[src/rtl/uart_pkg.sv]
// Shared UART definitions: TX state encoding, framing bit levels and the
// default data width.
package uart_pkg;

  localparam int DATA_WIDTH_DEFAULT = 8;

  localparam logic START_BIT = 1'b0;
  localparam logic STOP_BIT  = 1'b1;

  typedef enum logic [2:0] {
    IDLE   = 3'd0,
    START  = 3'd1,
    DATA   = 3'd2,
    PARITY = 3'd3,
    STOP   = 3'd4
  } tx_state_t;

endpackage

[src/rtl/uart_tx_bit_cnt.sv]
// Data-bit index counter for the TX frame: clearable, enabled up-counter with
// a flag marking the last data bit.
module uart_tx_bit_cnt #(
  parameter int DATA_WIDTH = 8,
  parameter int CNT_W      = 3
) (
  input  logic             clck,
  input  logic             rst,
  input  logic             clear,
  input  logic             enable,
  output logic [CNT_W-1:0] count,
  output logic             last
);

  localparam logic [CNT_W-1:0] LAST_IDX = CNT_W'(DATA_WIDTH - 1);

  always_ff @(posedge clck or posedge rst) begin
    if (rst) begin
      count <= '0;
    end else if (clear) begin
      count <= '0;
    end else if (enable) begin
      count <= count + CNT_W'(1);
    end
  end

  assign last = (count == LAST_IDX);

endmodule

[src/rtl/uart_tx_ctrl.sv]
// UART transmit frame sequencer: start bit, LSB-first data, optional parity
// from an external registered calculator, stop bit; registered line and busy.
module uart_tx_ctrl
  import uart_pkg::*;
#(
  parameter int   DATA_WIDTH = DATA_WIDTH_DEFAULT,
  parameter logic IDLE_LEVEL = 1'b1
) (
  input  logic                  clck,
  input  logic                  rst,
  input  logic [DATA_WIDTH-1:0] p_data,
  input  logic                  data_valid,
  input  logic                  par_en,
  input  logic                  par_bit,
  output logic [DATA_WIDTH-1:0] par_data,
  output logic                  tx_out,
  output logic                  busy
);

  localparam int CNT_W = (DATA_WIDTH > 1) ? $clog2(DATA_WIDTH) : 1;

  tx_state_t        state;
  logic             par_en_q;
  logic [CNT_W-1:0] bit_cnt;
  logic [CNT_W-1:0] bit_next;
  logic             bit_last;
  logic             accept;

  // A new byte is taken only when the line is idle or finishing its stop bit.
  assign accept   = data_valid && ((state == IDLE) || (state == STOP));
  assign bit_next = bit_cnt + CNT_W'(1);

  uart_tx_bit_cnt #(
    .DATA_WIDTH (DATA_WIDTH),
    .CNT_W      (CNT_W)
  ) u_bit_cnt (
    .clck   (clck),
    .rst    (rst),
    .clear  (state != DATA),
    .enable (state == DATA),
    .count  (bit_cnt),
    .last   (bit_last)
  );

  // tx_out is loaded one edge ahead with the bit the next state presents.
  always_ff @(posedge clck or posedge rst) begin
    if (rst) begin
      state    <= IDLE;
      tx_out   <= IDLE_LEVEL;
      busy     <= 1'b0;
      par_data <= '0;
      par_en_q <= 1'b0;
    end else if (accept) begin
      state    <= START;
      tx_out   <= START_BIT;
      busy     <= 1'b1;
      par_data <= p_data;
      par_en_q <= par_en;
    end else begin
      case (state)
        START: begin
          state  <= DATA;
          tx_out <= par_data[0];
        end
        DATA: begin
          if (bit_last) begin
            if (par_en_q) begin
              state  <= PARITY;
              tx_out <= par_bit;
            end else begin
              state  <= STOP;
              tx_out <= IDLE_LEVEL;
            end
          end else begin
            tx_out <= par_data[bit_next];
          end
        end
        PARITY: begin
          state  <= STOP;
          tx_out <= IDLE_LEVEL;
        end
        STOP: begin
          state  <= IDLE;
          tx_out <= IDLE_LEVEL;
          busy   <= 1'b0;
        end
        default: begin
          state  <= IDLE;
          tx_out <= IDLE_LEVEL;
          busy   <= 1'b0;
        end
      endcase
    end
  end

endmodule

[config.mk]
export PLATFORM = ihp-sg13g2
export DESIGN_NAME = uart_tx_ctrl
export DESIGN_NICKNAME = d
export VERILOG_FILES = /design/src/rtl/uart_pkg.sv /design/src/rtl/uart_tx_bit_cnt.sv /design/src/rtl/uart_tx_ctrl.sv
export SDC_FILE = /design/constraint.sdc
export NUM_CORES = 1
export LEC_CHECK = 0
export BUFFER_PORTS_ARGS = -buffer_cell sg13g2_buf_2
export CORE_AREA = 20 20 83 86
export CTS_BUF_LIST = sg13g2_buf_4 sg13g2_buf_8 sg13g2_buf_16
export CTS_CLUSTER_SIZE = 6
export DETAILED_ROUTE_END_ITERATION = 7
export DIE_AREA = 0 0 103 106
export GPL_TIMING_DRIVEN = 0
export SLEW_MARGIN = 20
export SYNTH_ARGS = -nofsm -noshare
export SYNTH_HDL_FRONTEND = slang
export SYNTH_SLANG_ARGS = --single-unit
[constraint.sdc]
create_clock -name clck -period 0.8 [get_ports clck]
set_input_delay 0.16 -clock clck [delete_from_list [all_inputs] [get_ports clck]]
set_output_delay 0.16 -clock clck [all_outputs]
set_load 0.05 [all_outputs]
[ihp-sg13g2_excerpts/config.mk]
# Excerpt of ihp-sg13g2/config.mk
# A value set with ?= is a default, which the design's own settings replace.
export DONT_USE_CELLS += \
sg13g2_lgcp_1 \
sg13g2_sighold \
sg13g2_slgcp_1 \
sg13g2_dfrbp_2
export MIN_ROUTING_LAYER    ?= Metal2
export MAX_ROUTING_LAYER    ?= Metal5
[ihp-sg13g2_excerpts/tech.lef]
# Excerpt of ihp-sg13g2/lef/sg13g2_tech.lef
LAYER Metal1
  TYPE ROUTING ;
  DIRECTION HORIZONTAL ;
  PITCH 0.42 ;
  WIDTH 0.16 ;
END Metal1
LAYER Metal2
  TYPE ROUTING ;
  DIRECTION VERTICAL ;
  PITCH 0.48 ;
  WIDTH 0.20 ;
END Metal2
LAYER Metal3
  TYPE ROUTING ;
  DIRECTION HORIZONTAL ;
  PITCH 0.42 ;
  WIDTH 0.20 ;
END Metal3
LAYER Metal4
  TYPE ROUTING ;
  DIRECTION VERTICAL ;
  PITCH 0.48 ;
  WIDTH 0.20 ;
END Metal4
LAYER Metal5
  TYPE ROUTING ;
  DIRECTION HORIZONTAL ;
  PITCH 0.42 ;
  WIDTH 0.20 ;
END Metal5
# Excerpt of ihp-sg13g2/lef/sg13g2_stdcell.lef
SITE CoreSite
  CLASS CORE ;
  SIZE 0.48 BY 3.78 ;
END CoreSite
[ihp-sg13g2_excerpts/setRC.tcl]
# Excerpt of ihp-sg13g2/setRC.tcl
# kohm/um and pF/um, for estimates until the routed wires are extracted.
set_layer_rc -layer Metal2 -resistance 2.53519E-03 -capacitance 1.69121E-04
set_layer_rc -layer Metal3 -resistance 1.54329E-03 -capacitance 1.82832E-04
set_layer_rc -layer Metal4 -resistance 6.31424E-04 -capacitance 1.66454E-04
set_layer_rc -layer Metal5 -resistance 6.84051E-04 -capacitance 8.57431E-05
set_wire_rc -signal -resistance 2.07259E-03 -capacitance 1.73072E-04
set_wire_rc -clock -resistance 2.48603E-03 -capacitance 1.44812E-04
[ihp-sg13g2_excerpts/cells.lib]
/* An excerpt, not the whole library; the values are those that the flow read. Cells: for some kinds
   of gate, the type with the most instances after synthesis of the first run. It also covers part
   of the worst setup path after synthesis of the first run. Some of that path's arcs have their
   delay table, with only the index points near the path's slews and loads. Where several tables fit
   an arc's edges, the slowest sets its delay; tables that set no delay on this path are left out.
   The other tables are samples, cut to their first index points. Everything else is left out. */
/* ihp-sg13g2/lib/sg13g2_stdcell_typ_1p20V_25C.lib */
library (sg13g2_stdcell_typ_1p20V_25C) {
  delay_model : table_lookup;
  capacitive_load_unit (1,pf);
  leakage_power_unit : "1pW";
  time_unit : "1ns";
  voltage_unit : "1V";
  nom_temperature : 25;
  nom_voltage : 1.2;
  operating_conditions (sg13g2_stdcell_typ_1p20V_25C) {
    process : 1;
    temperature : 25;
    voltage : 1.2;
  }
  power_lut_template (POWER_7x7ds1) {
    variable_1 : input_transition_time;
    variable_2 : total_output_net_capacitance;
  }
  lu_table_template (TIMING_DELAY_7x7ds1) {
    variable_1 : input_net_transition;
    variable_2 : total_output_net_capacitance;
  }
  power_lut_template (passive_POWER_7x1ds1) {
    variable_1 : input_transition_time;
  }
  cell (sg13g2_a21oi_1) {
    area : 9.072;
    cell_leakage_power : 114.477;
    pin (Y) {
      direction : "output";
      function : "!((A1*A2)+B1)";
    }
    pin (A1) {
      direction : "input";
      capacitance : 0.00301392;
      rise_capacitance : 0.00298592;
      fall_capacitance : 0.00304192;
    }
    pin (A2) {
      direction : "input";
      capacitance : 0.00304949;
      rise_capacitance : 0.00309582;
      fall_capacitance : 0.00300316;
    }
    pin (B1) {
      direction : "input";
      capacitance : 0.00287829;
      rise_capacitance : 0.0029488;
      fall_capacitance : 0.00280779;
    }
  }
  cell (sg13g2_a221oi_1) {
    area : 14.5152;
    pin (Y) {
      direction : "output";
      function : "!((A1*A2)+(B1*B2)+C1)";
      timing () {
        related_pin : "A1";
        timing_sense : negative_unate;
        timing_type : combinational;
        when : "(A2 * B1 * !B2 * !C1)";
        cell_rise (TIMING_DELAY_7x7ds1) {
          index_1 ("0.0186, 0.0966");
          index_2 ("0.001, 0.0234");
          values ( \
            "0.10679, 0.30735", \
            "0.135137, 0.3378" \
          );
        }
      }
    }
    pin (A1) {
      direction : "input";
      capacitance : 0.00296655;
      rise_capacitance : 0.00294125;
      fall_capacitance : 0.00299185;
    }
    pin (A2) {
      direction : "input";
      capacitance : 0.00300247;
      rise_capacitance : 0.00305076;
      fall_capacitance : 0.00295419;
    }
    pin (B1) {
      direction : "input";
      capacitance : 0.00292453;
      rise_capacitance : 0.00291621;
      fall_capacitance : 0.00293285;
    }
    pin (B2) {
      direction : "input";
      capacitance : 0.00302059;
      rise_capacitance : 0.00308525;
      fall_capacitance : 0.00295594;
    }
    pin (C1) {
      direction : "input";
      capacitance : 0.0028559;
      rise_capacitance : 0.00293337;
      fall_capacitance : 0.00277843;
    }
  }
  cell (sg13g2_a22oi_1) {
    area : 10.8486;
    pin (Y) {
      direction : "output";
      function : "!((A1*A2)+(B1*B2))";
      timing () {
        related_pin : "A2";
        timing_sense : negative_unate;
        timing_type : combinational;
        when : "(A1 * B1)";
        cell_fall (TIMING_DELAY_7x7ds1) {
          index_1 ("0.0186, 0.0966");
          index_2 ("0.001, 0.0234");
          values ( \
            "0.0483823, 0.143352", \
            "0.0785711, 0.180684" \
          );
        }
      }
    }
    pin (A1) {
      direction : "input";
      capacitance : 0.00310361;
      rise_capacitance : 0.00308057;
      fall_capacitance : 0.00312665;
    }
    pin (A2) {
      direction : "input";
      capacitance : 0.00309569;
      rise_capacitance : 0.00314706;
      fall_capacitance : 0.00304433;
    }
    pin (B1) {
      direction : "input";
      capacitance : 0.00303787;
      rise_capacitance : 0.00317505;
      fall_capacitance : 0.0029007;
    }
    pin (B2) {
      direction : "input";
      capacitance : 0.00301539;
      rise_capacitance : 0.00307879;
      fall_capacitance : 0.002952;
    }
  }
  cell (sg13g2_dfrbpq_1) {
    area : 48.9888;
    cell_leakage_power : 510.516;
    pin (Q) {
      direction : "output";
      function : "IQ";
      timing () {
        related_pin : "CLK";
        timing_sense : non_unate;
        timing_type : rising_edge;
        cell_rise (TIMING_DELAY_7x7ds1) {
          index_1 ("0.0186, 0.0966");
          index_2 ("0.039, 0.0648");
          values ( \
            "0.264872, 0.336742", \
            "0.303134, 0.374646" \
          );
        }
      }
    }
    pin (CLK) {
      direction : "input";
      capacitance : 0.00276968;
      rise_capacitance : 0.00296935;
      fall_capacitance : 0.00253673;
      internal_power () {
        rise_power (passive_POWER_7x1ds1) {
          index_1 ("0.0186, 0.0966, 0.174");
          values ( \
            "0.0110468, 0.0106605, 0.0106869" \
          );
        }
      }
    }
    pin (D) {
      direction : "input";
      capacitance : 0.00141962;
      rise_capacitance : 0.00140953;
      fall_capacitance : 0.00142972;
    }
    pin (RESET_B) {
      direction : "input";
      capacitance : 0.00508666;
      rise_capacitance : 0.00509659;
      fall_capacitance : 0.00507838;
    }
    ff (IQ,IQN) {
      clear : "RESET_B'";
      clocked_on : "CLK";
      next_state : "D";
    }
  }
  cell (sg13g2_inv_1) {
    area : 5.4432;
    cell_leakage_power : 63.0032;
    pin (Y) {
      direction : "output";
      function : "!(A)";
    }
    pin (A) {
      direction : "input";
      capacitance : 0.00286745;
      rise_capacitance : 0.0029192;
      fall_capacitance : 0.00281571;
    }
  }
  cell (sg13g2_mux2_1) {
    area : 18.144;
    cell_leakage_power : 246.339;
    pin (X) {
      direction : "output";
      function : "(!S*A0)+(S*A1)";
      timing () {
        related_pin : "A0";
        timing_sense : positive_unate;
        timing_type : combinational;
        cell_rise (TIMING_DELAY_7x7ds1) {
          index_1 ("0.174, 0.3294");
          index_2 ("0.001, 0.0234");
          values ( \
            "0.136505, 0.207222", \
            "0.170835, 0.242963" \
          );
        }
      }
      internal_power () {
        related_pin : "S";
        rise_power (POWER_7x7ds1) {
          index_1 ("0.0186, 0.0966, 0.174");
          index_2 ("0.001, 0.0234");
          values ( \
            "0.00907677, 0.00945737", \
            "0.00898543, 0.00934673", \
            "0.00895423, 0.00924473" \
          );
        }
      }
    }
    pin (A0) {
      direction : "input";
      capacitance : 0.00278055;
      rise_capacitance : 0.00282301;
      fall_capacitance : 0.00273808;
    }
    pin (A1) {
      direction : "input";
      capacitance : 0.00288461;
      rise_capacitance : 0.0029269;
      fall_capacitance : 0.00284232;
    }
    pin (S) {
      direction : "input";
      capacitance : 0.00505031;
      rise_capacitance : 0.00509659;
      fall_capacitance : 0.00500403;
    }
  }
  cell (sg13g2_nor2_1) {
    area : 7.2576;
    cell_leakage_power : 82.9235;
    pin (Y) {
      direction : "output";
      function : "!(A+B)";
    }
    pin (A) {
      direction : "input";
      capacitance : 0.00304068;
      rise_capacitance : 0.00301218;
      fall_capacitance : 0.00306918;
    }
    pin (B) {
      direction : "input";
      capacitance : 0.00291906;
      rise_capacitance : 0.00299277;
      fall_capacitance : 0.00284534;
    }
  }
  cell (sg13g2_o21ai_1) {
    area : 9.072;
    pin (Y) {
      direction : "output";
      function : "!((A1+A2)*B1)";
      timing () {
        related_pin : "A2";
        timing_sense : negative_unate;
        timing_type : combinational;
        cell_fall (TIMING_DELAY_7x7ds1) {
          index_1 ("0.0966, 0.174");
          index_2 ("0.001, 0.0234");
          values ( \
            "0.0625656, 0.168741", \
            "0.0752713, 0.197652" \
          );
        }
      }
    }
    pin (A1) {
      direction : "input";
      capacitance : 0.00337155;
      rise_capacitance : 0.00346418;
      fall_capacitance : 0.00327892;
    }
    pin (A2) {
      direction : "input";
      capacitance : 0.0033406;
      rise_capacitance : 0.00352754;
      fall_capacitance : 0.00315366;
    }
    pin (B1) {
      direction : "input";
      capacitance : 0.00320963;
      rise_capacitance : 0.00329962;
      fall_capacitance : 0.00311964;
    }
  }
}
; ---- Use of the excerpt's cells after synthesis of the first run
[synth_cell_usage]
columns = lib_cell, n, area_um2
row1 = dfrbpq_1, 17, 832.8
row2 = mux2_1, 10, 181.4
row3 = inv_1, 8, 43.5
row4 = nor2_1, 6, 43.5
row5 = a21oi_1, 5, 45.4
row6 = o21ai_1, 4, 36.3
row7 = a221oi_1, 1, 14.5
row8 = a22oi_1, 1, 10.8
row9 = types not in the excerpt (11), 21, 230.4
row10 = total, 73, 1438.8

; ---- Worst setup path after synthesis of the first run, arc by arc
; Ideal clock, no wire load.
[synth_launch]
path_kind = reg-to-reg
launch_clock_arrival_ns = 0.0000
[synth_path_arcs]
columns = lib_cell, arc, edge_in_out, input_transition_ns, fanout, load_cap_pF, arc_delay_ns
row1 = dfrbpq_1, CLK -> Q, rise -> rise, 0.0000, 3, 0.0556, 0.3022
row2 = mux2_1, A0 -> X, rise -> rise, 0.2323, 1, 0.0032, 0.1562
row3 = a22oi_1, A2 -> Y, rise -> fall, 0.0423, 1, 0.0030, 0.0662
row4 = a221oi_1, A1 -> Y, fall -> rise, 0.0512, 1, 0.0035, 0.1414
row5 = o21ai_1, A2 -> Y, rise -> fall, 0.1144, 1, 0.0014, 0.0676
[synth_capture]
arrival_time_ns = 0.7335
required_ns = 0.6767
setup_slack_ns = -0.0568

==> results.py, run 1 <==
metrics = {
    "run_status": {
        "status": "complete, but fails checks",
        "violations": "setup timing",
    },
    "route": {
        "first_iter_violations": 65,
        "wl_um": 2770,
        "num_vias": 653,
        "drtPass1Iterations": 4,
        "via_per_inst": 5.63,
        "wl_metal2_um": 1340,
        "drc": 0,
        "dr_wl_metal3_um": 1250,
        "wl_per_cell_um": 23.8,
        "antenna_left": 0,
        "wl_metal4_um": 174,
    },
    "timing": {
        "setup_tns_ns": -0.0387,
        "slew_violations": 0,
        "fin_crit_sh": 1.05,
        "finalSetupViolations": 1,
        "worstMarginPinSlew_ns": 0.223,
        "rsz0062_at_grt": "true",
        "setup_ws_ns": -0.0387,
        "hold_violations": 0,
        "fmax_mhz": 1190,
        "skew_ns": 0.00173,
        "drv_fanout": 0,
        "min_period_ns": 0.839,
        "slew_headroom": 0.911,
    },
    "yosys": {
        "synth_seq_cells": 17,
        "synth.top_cell.area_share": 0.579,
        "synth_cell_types": 19,
        "synth_area_leaders": "dfrbpq_1 (58%), mux2_1 (13%), buf_8 (3.3%)",
        "syn_nets": 86,
        "syn_area_um2": 1440,
        "yosys_warnings": 1,
        "synth_top_flop_cell": "dfrbpq_1",
        "synth_area_per_cell_um2": 19.7,
        "synth_cells": 73,
        "yosysTopAreaCell": "dfrbpq_1",
        "synth_commonest_cells": "dfrbpq_1 (17), mux2_1 (10), inv_1 (8)",
        "yosysSeqAreaShare": 0.579,
        "post-synth-top-count-cell": "dfrbpq_1",
    },
    "worst_setup_path": {
        "cp-start-kind": "flop",
        "crit_path_end_kind": "flop",
        "crit_path_cell_trace": "buf_1, inv_1, nor4_2, a221oi_1, o21ai_1",
        "worstPathBufferInverterCount": 2,
        "rrSetupSlack_ns": -0.04,
        "crit_required_ns": 0.86,
        "slowest_stage": "dfrbpq_2",
        "r2r-end": "tx_out",
        "reg2reg_from": "u_bit_cnt.count[1]",
        "crit_path_max_incr_delay_ns": 0.20,
        "cpLargestDelayFamily": "flip-flops",
        "critPathMaxFanout": 3,
        "critPathKind": "reg2reg",
        "critical_path_arrival_ns": 0.90,
        "rr_worst_depth": 5,
    },
    "global_routing": {
        "grt_pass1_wl_um": 4330,
        "antenna_found_initial": 0,
        "grt_max_degree": 9,
        "grt_usage": 0.0385,
        "grt_pass1_vias": 710,
        "grt_remaining_overflow": 0,
    },
    "final_layout": {
        "insertedDiodeCount": 0,
        "drive_gt1_frac": 0.397,
        "final_cells": 116,
        "design_area_um2": 1900,
        "fillerInstances": 218,
        "finish.net_count": 128,
        "syn_to_final_growth_pct": 31.8,
    },
    "cts": {
        "clock-sinks": 17,
        "clockRootBuffer": "buf_4",
        "clk_pin_slew_worst_paths_ns": 0.04,
        "cts_made_buffers": 5,
        "holdBufCountCts": 0,
        "clock_path_buffers": 2,
        "insertion_delay_ns": 0.18,
        "cts_tree": "built",
        "htreeDepth": 2,
    },
    "floorplanning": {
        "core_area_um2": 3770,
        "die_area_um2": 10900,
        "die_h_um": 106,
        "num_io_pins": 23,
        "die_x_um": 103,
        "nWellTaps": 0,
        "start_util": 0.381,
        "num_rows": 16,
    },
    "worst_hold_path": {
        "min-delay-start": "p_data[0]",
        "min_path_type": "in2reg",
        "min_to": "par_data[0]",
        "hold_depth": 2,
    },
    "placement": {
        "port_buffers": 22,
        "dpl_cell_area_um2": 1670,
        "dp.cells": 99,
        "dpl_worst_slack_ns": -0.243,
        "hpwl_um": 1950,
        "gp_congestion": 0.507,
    },
    "job": {
        "maxCapViolCount": 0,
    },
    "pwr": {
        "finalPower_mw": 3.76,
        "ir_drop_uv": 8820,
        "power_density_nw_per_um2": 1980,
        "cellLeakagePower_nw": 130,
    },
}
power breakdown:
| part | switching [mW] | internal [mW] | total, mW |
|---|---|---|---|
| Clock | 0.203 | 0.240 | 0.443 |
| Sequential | 0.168 | 1.69 | 1.86 |
| Combinational | 0.822 | 0.639 | 1.46 |
layout make-up:
| type | instances | area (um^2) | area share |
|---|---|---|---|
| clock buffer | 5 | 72.6 | 0.0383 |
| clock inverter | 3 | 16.3 | 0.00861 |
| timing repair buffer | 37 | 367 | 0.193 |
| inverter | 8 | 43.5 | 0.0230 |
| sequential | 17 | 847 | 0.447 |
| multi-input combinational | 46 | 550 | 0.290 |
worst reg2reg max path, delay by kind of cell (launching register included):
family | cells | stage delay [ns]
flip-flops | 1 | 0.20
AO/OA/AOI/OAI | 2 | 0.19
AND/OR/NAND/NOR | 1 | 0.18
buffers and inverters | 2 | 0.15
timing repair:
item,CTS,global route
pin swaps,5,7
setup buffers,8,4
hold endpoints to repair,0,0
resized for setup,11,6
setup endpoints to repair,11,11
sequential cells by signal, summed over array words and instances, names as in the netlist:
signal and cells:
state 3, tx_out 1, busy 1, u_bit_cnt.count 3, par_data 8, par_en_q 1
layer usage:
metal	global-route usage	share of wire
Metal2	0.0906	0.48
Metal3	0.0632	0.45
Metal4	0.00506	0.063
Metal5	0	0
cells by family (layout without fill, tap and decap cells):
family / count (synthesis) / in the layout / share of synthesized area
compound gates: 11 / 11 / 0.0744
xor+xnor: 2 / 2 / 0.0202
buf+inv: 10 / 53 / 0.0631
flops: 17 / 17 / 0.579
mux: 10 / 10 / 0.126
simple gates: 23 / 23 / 0.137
worst max-delay path by stage:
| stage | cells past startpoint | slack (ns) | from | endpoint |
|---|---|---|---|---|
| CTS | 5 | 0.001 | state[0] | par_en_q |
| global placement | 4 | -0.03 | u_bit_cnt.count[1] | tx_out |
| global route | 5 | -0.12 | u_bit_cnt.count[1] | tx_out |
| floorplan | 4 | 0.002 | par_data[2] | tx_out |
| detailed placement | 5 | -0.24 | state[0] | par_en_q |
| finish | 5 | -0.04 | u_bit_cnt.count[1] | tx_out |
cells in the final DEF (no fill, tap or decap), types with 3 or more instances in the layout:
cell and n:
mux2_1 10, buf_4 5, inv_1 11, buf_2 24, dfrbpq_1 9, nor2_1 4, o21ai_1 4, a21oi_1 3
dfrbpq_2 8, buf_1 11
metrics by stage:
step,hold WS (ns),util
after floorplan,0.249,-
after global placement,0.265,0.436
after detailed placement,0.286,0.444
after CTS,0.158,0.489
after global routing,0.157,0.502
final,0.163,0.502
Note: power is estimated with default switching activity, not from simulation.
==> run 2: changes to the inputs <==
Settings changed: SYNTH_HIERARCHICAL set to 1.
==> run 2 against run 1 <==
Against the previous run: the flow still finishes with violations (setup timing); synthesized cell count up 1.4%; register-to-register slack better by 0.03 ns; cell area up 4.9%; sequential share of layout area down 1.5 points; clock skew up 0.0014 ns; first-iteration DRC count down 65%; wire length up 4.3%; cell count up 6.0%.
==> results.py, run 2 <==
metrics = {
    "run_status": {
        "status": "complete, but fails checks",
        "violations": "setup timing",
    },
    "pwr": {
        "cellLeakagePower_nw": 126,
        "power_density_nw_per_um2": 1910,
        "finalPower_mw": 3.80,
        "ir_drop_uv": 23200,
    },
    "worst_setup_path": {
        "cp-start-kind": "flop",
        "critPathMaxFanout": 8,
        "critical_path_arrival_ns": 0.88,
        "critPathKind": "reg2reg",
        "crit_required_ns": 0.87,
        "crit_path_end_kind": "flop",
    },
    "floorplanning": {
        "nWellTaps": 0,
        "die_x_um": 103,
        "num_rows": 16,
        "core_area_um2": 3770,
        "die_h_um": 106,
        "start_util": 0.387,
        "num_io_pins": 23,
        "die_area_um2": 10900,
    },
    "route": {
        "drc": 0,
        "via_per_inst": 5.25,
        "wl_um": 2880,
        "wl_metal2_um": 1590,
        "drtPass1Iterations": 2,
        "wl_metal4_um": 0,
        "first_iter_violations": 23,
        "wl_per_cell_um": 23.4,
        "antenna_left": 0,
        "dr_wl_metal3_um": 1290,
        "num_vias": 646,
    },
    "yosys": {
        "synth_top_flop_cell": "dfrbpq_1",
        "syn_area_um2": 1460,
        "synth_area_per_cell_um2": 19.7,
        "yosysSeqAreaShare": 0.571,
        "synth_mux_area_frac": 0.141,
        "synth_compound_area_frac": 0.0498,
        "synth_comb_area_leader": "simple AND/OR/NAND/NOR gates",
        "synth_seq_cells": 17,
        "synth.top_cell.area_share": 0.571,
        "synth_commonest_cells": "dfrbpq_1 (17), inv_1 (10), mux2_1 (7)",
        "synth_cells": 74,
        "synth_xor_area_frac": 0.0299,
        "syn_nets": 87,
        "post-synth-top-count-cell": "dfrbpq_1",
        "yosysTopAreaCell": "dfrbpq_1",
        "synthSimpleGateAreaFrac": 0.155,
        "yosys_warnings": 4,
        "synth_cell_types": 22,
        "synth_area_leaders": "dfrbpq_1 (57%), mux2_1 (8.7%), inv_1 (3.7%)",
    },
    "placement": {
        "gp_congestion": 0.523,
        "port_buffers": 22,
        "hpwl_um": 2080,
    },
    "timing": {
        "rsz0062_at_grt": "true",
        "finalSetupViolations": 4,
        "fmax_mhz": 1240,
        "setup_tns_ns": -0.00859,
        "drv_fanout": 0,
        "setup_ws_ns": -0.00578,
        "fin_crit_sh": 1.01,
        "skew_ns": 0.00315,
        "slew_violations": 0,
        "hold_violations": 0,
        "slew_headroom": 0.908,
        "min_period_ns": 0.806,
        "worstMarginPinSlew_ns": 0.231,
    },
    "final_layout": {
        "syn_to_final_growth_pct": 36.3,
        "fin_util": 0.527,
        "layout_commonest_cell": "buf_2",
        "fillerInstances": 205,
        "final_cell_mix": "buf_2 (25), buf_1 (15), dfrbpq_2 (14)",
        "drive_gt1_frac": 0.480,
        "top_register": "par_data",
        "finish.net_count": 135,
        "insertedDiodeCount": 0,
        "reg.largest.list": "par_data x8, state x3, u_bit_cnt/count x3",
        "largest_reg_flops": 8,
    },
    "global_routing": {
        "grt_remaining_overflow": 0,
        "antenna_found_initial": 0,
        "grt_pass1_vias": 695,
        "grt_usage": 0.0407,
        "grt_pass1_wl_um": 4500,
        "grt_max_degree": 9,
    },
    "worst_hold_path": {
        "min_path_type": "in2reg",
    },
    "cts": {
        "clockRootBuffer": "buf_4",
        "cts_made_buffers": 5,
        "cts_tree": "built",
        "insertion_delay_ns": 0.18,
        "clock_path_buffers": 2,
        "clk_pin_slew_worst_paths_ns": 0.04,
        "holdBufCountCts": 0,
        "clock-sinks": 17,
        "htreeDepth": 2,
    },
    "job": {
        "maxCapViolCount": 0,
    },
}
[run 2: layer usage]
metal	vias up	global-route usage	part of all wire
Metal1	359	-	-
Metal2	287	0.101	0.55
Metal3	0	0.0665	0.45
Metal4	0	0	0
Metal5	-	0	0
[run 2: final cells by class]
type / instances / area, um^2 / share of cell area
flip-flops and latches: 17 / 858 / 0.432
multi-input cells: 46 / 582 / 0.293
repair buffers: 41 / 381 / 0.192
clock buffers: 5 / 72.6 / 0.0365
inverters: 10 / 54.4 / 0.0274
plain buffers: 1 / 23.6 / 0.0119
clock inverters: 3 / 16.3 / 0.00821
[run 2: report_power, final]
group | switching [mW] | internal (mW)
sequential | 0.168 | 1.69
clock | 0.207 | 0.241
combinational | 0.836 | 0.667
total | 1.21 | 2.59
[run 2: worst max-delay path: stages (launching register included)]
cell and delay [ns]:
dfrbpq_2 0.20, nor2_2 0.06, and2_2 0.12, buf_8 0.08
buf_16 0.07, mux2_1 0.15
[run 2: worst paths after layout]
check | startpoint | to | depth (start not counted) | slack (ns)
setup reg to reg | state[1] | par_data[2] | 5 | -0.006
hold / removal | par_en | par_en_q | 3 | 0.13
hold reg to reg | par_en_q | state[0] | 2 | 0.32
max in group asynchronous | rst | par_data[1] | 3 | 0.31
min in group asynchronous | rst | u_bit_cnt/count[0] | 2 | 0.22
setup / recovery | state[1] | par_data[2] | 5 | -0.006
[run 2: timing repair]
action | in CTS | in global routing
endpoints found under the hold margin | 0 | 0
pin swaps | 4 | 5
endpoints found under the setup margin | 11 | 16
setup buffers | 12 | 5
gates resized for setup | 10 | 9
[run 2: logic make-up (layout without fill, tap and decap cells)]
logic type             after synthesis  in the layout
AND/OR/NAND/NOR                     25             25
flip-flops                          17             17
buffers and inverters               11             60
multiplexers                        10             10
AO/OA/AOI/OAI                        8              8
XOR/XNOR                             3              3
[run 2: metrics by stage]
stage / cells / area (um^2) / setup slack, ns / hold WS, ns
finish: 123 / 1990 / -0.00578 / 0.132
global route: 123 / 1990 / -0.0414 / 0.139
CTS: 119 / 1930 / -0.00707 / 0.130
detailed placement: 99 / 1690 / -0.254 / 0.270
global placement: 96 / 1670 / -0.0503 / 0.261
floorplan: 74 / 1470 / 0.0132 / 0.249
==> run 3: changes to the inputs <==
==> constraint.sdc (replaced) <==
create_clock -name clck -period 0.9 [get_ports clck]
set_input_delay 0.045 -clock clck [delete_from_list [all_inputs] [get_ports clck]]
set_output_delay 0.045 -clock clck [all_outputs]
set_load 0.05 [all_outputs]
==> run 3 against run 2 <==
Against the previous run: the run now ends clean; wire length is 1.6% lower; worst hold slack got worse by 0.11 ns; cell area is 7.6% lower; clock-buffer cell count unchanged; total power shrank 16%; non-clock buffer count is 10 lower; sequential power fell by 12%; critical path type unchanged; largest cell class unchanged.
==> results.py, run 3 (synthesis gave the netlist of run 2 again) <==
metrics = {
    "run_status": {
        "status": "complete, no violations",
    },
    "floorplanning": {
        "core_area_um2": 3770,
        "die_h_um": 106,
        "nWellTaps": 0,
        "start_util": 0.387,
        "die_x_um": 103,
        "num_rows": 16,
        "die_area_um2": 10900,
        "num_io_pins": 23,
    },
    "timing": {
        "worstMarginPinSlew_ns": 0.220,
        "drv_fanout": 0,
        "setup_tns_ns": 0,
        "finalSetupViolations": 0,
        "hold_violations": 0,
        "setup_ws_ns": 0.0298,
        "fmax_mhz": 1150,
        "slew_headroom": 0.912,
        "slew_violations": 0,
        "min_period_ns": 0.870,
        "skew_ns": 0.00429,
        "fin_crit_sh": 0.967,
    },
    "final_layout": {
        "drive_gt1_frac": 0.354,
        "multi_input_area_um2": 548,
        "fillerInstances": 224,
        "largest_reg_flops": 8,
        "insertedDiodeCount": 0,
        "top_register": "par_data",
        "syn_to_final_growth_pct": 26.0,
        "layout_commonest_cell": "buf_2",
        "final_cells": 113,
        "fin_util": 0.487,
        "register_area_um2": 842,
        "final_cell_mix": "buf_2 (22), inv_1 (13), dfrbpq_1 (12)",
        "finish.net_count": 125,
        "reg.largest.list": "par_data x8, state x3, u_bit_cnt/count x3",
    },
    "route": {
        "wl_metal2_um": 1570,
        "wl_um": 2840,
        "drtPass1Iterations": 4,
        "wl_metal4_um": 46,
        "drc": 0,
        "antenna_left": 0,
        "dr_wl_metal3_um": 1220,
        "num_vias": 618,
        "first_iter_violations": 58,
        "via_per_inst": 5.47,
        "wl_per_cell_um": 25.1,
    },
    "worst_setup_path": {
        "critPathKind": "reg2reg",
        "rr_worst_depth": 5,
        "cp.depth": 5,
        "cpLargestDelayFamily": "simple AND/OR/NAND/NOR gates",
        "critical_path_arrival_ns": 0.93,
        "crit_path_max_incr_delay_ns": 0.20,
        "worstPathBufferInverterCount": 1,
        "crit_path_cell_trace": "nand2b_1, nor2_2, buf_1, nand2_1, o21ai_1",
        "cp-start-kind": "flop",
        "crit_path_end_kind": "flop",
        "crit_required_ns": 0.96,
        "critPathMaxFanout": 6,
        "slowest_stage": "dfrbpq_2",
    },
    "cts": {
        "cts_tree": "built",
        "clock_path_buffers": 2,
        "clk_pin_slew_worst_paths_ns": 0.04,
        "clockRootBuffer": "buf_4",
        "insertion_delay_ns": 0.19,
        "clock-sinks": 17,
        "htreeDepth": 2,
        "holdBufCountCts": 0,
        "cts_made_buffers": 5,
    },
    "pwr": {
        "power_density_nw_per_um2": 1740,
        "ir_drop_uv": 8560,
        "cellLeakagePower_nw": 132,
        "finalPower_mw": 3.21,
    },
    "placement": {
        "dpl_worst_slack_ns": -0.176,
        "gp_congestion": 0.518,
        "dp.cells": 99,
        "port_buffers": 22,
        "hpwl_um": 2110,
    },
    "global_routing": {
        "grt_usage": 0.0377,
        "grt_remaining_overflow": 0,
        "grt_pass1_vias": 645,
        "antenna_found_initial": 0,
        "grt_pass1_wl_um": 4200,
        "grt_max_degree": 9,
    },
    "worst_hold_path": {
        "hold_depth": 3,
        "min_path_type": "in2reg",
    },
    "job": {
        "maxCapViolCount": 0,
    },
}
run 3: cell count changes in the layout (fill, tap and decap cells not counted), moves of 2 or more:
cell / before / now
dfrbpq_2: 14 / 5
dfrbpq_1: 3 / 12
buf_2: 25 / 22
nand2_1: 4 / 6
nand2_2: 2 / 0
buf_1: 15 / 8
run 3: tightest hold or removal path, delay by kind of cell:
family | cells | cell delay, ns
and+or+nand+nor | 1 | 0.03
buffers and inverters | 1 | 0.06
AOI/OAI and AO/OA | 1 | 0.04
run 3: worst paths after layout:
check,startpoint,to,slack [ns]
worst max-delay path,state[2],tx_out,0.03
worst min-delay path,par_en,par_en_q,0.02
worst max register to register,state[2],tx_out,0.03
worst min register to register,state[2],state[1],0.28
max in group asynchronous,rst,par_data[2],0.55
min in group asynchronous,rst,u_bit_cnt/count[1],0.12
run 3: per-layer routing:
layer | track usage | up-vias | part of all wire
Metal4 | 0 | 0 | 0.016
Metal1 | - | 335 | -
Metal3 | 0.0586 | 16 | 0.43
Metal5 | 0 | - | 0
Metal2 | 0.0979 | 267 | 0.55
run 3: power by group:
group | internal [mW] | switching (mW)
registers | 1.46 | 0.164
logic | 0.493 | 0.694
clock network | 0.214 | 0.179
total | 2.17 | 1.04
run 3: final cells by class:
cell class | instances | share of cell area
Sequential cell | 17 | 0.458
Buffer | 1 | 0.0128
Clock buffer | 5 | 0.0395
Multi-Input combinational cell | 46 | 0.298
Inverter | 10 | 0.0296
Clock inverter | 3 | 0.00888
Timing Repair Buffer | 31 | 0.153
run 3: per-stage QoR:
| stage | area, um^2 | hold slack (ns) |
|---|---|---|
| after global placement | 1660 | 0.211 |
| after floorplan | 1460 | 0.141 |
| after detailed placement | 1680 | 0.216 |
| after global routing | 1840 | 0.0343 |
| final | 1840 | 0.0202 |
| after CTS | 1790 | 0.0204 |
run 3: what timing repair did:
| item | 4_1_cts | 5_1_grt |
|---|---|---|
| gates resized for setup | 3 | 5 |
| pin swaps | 1 | 2 |
| setup buffers | 1 | 5 |
| setup endpoints to repair | 8 | 9 |
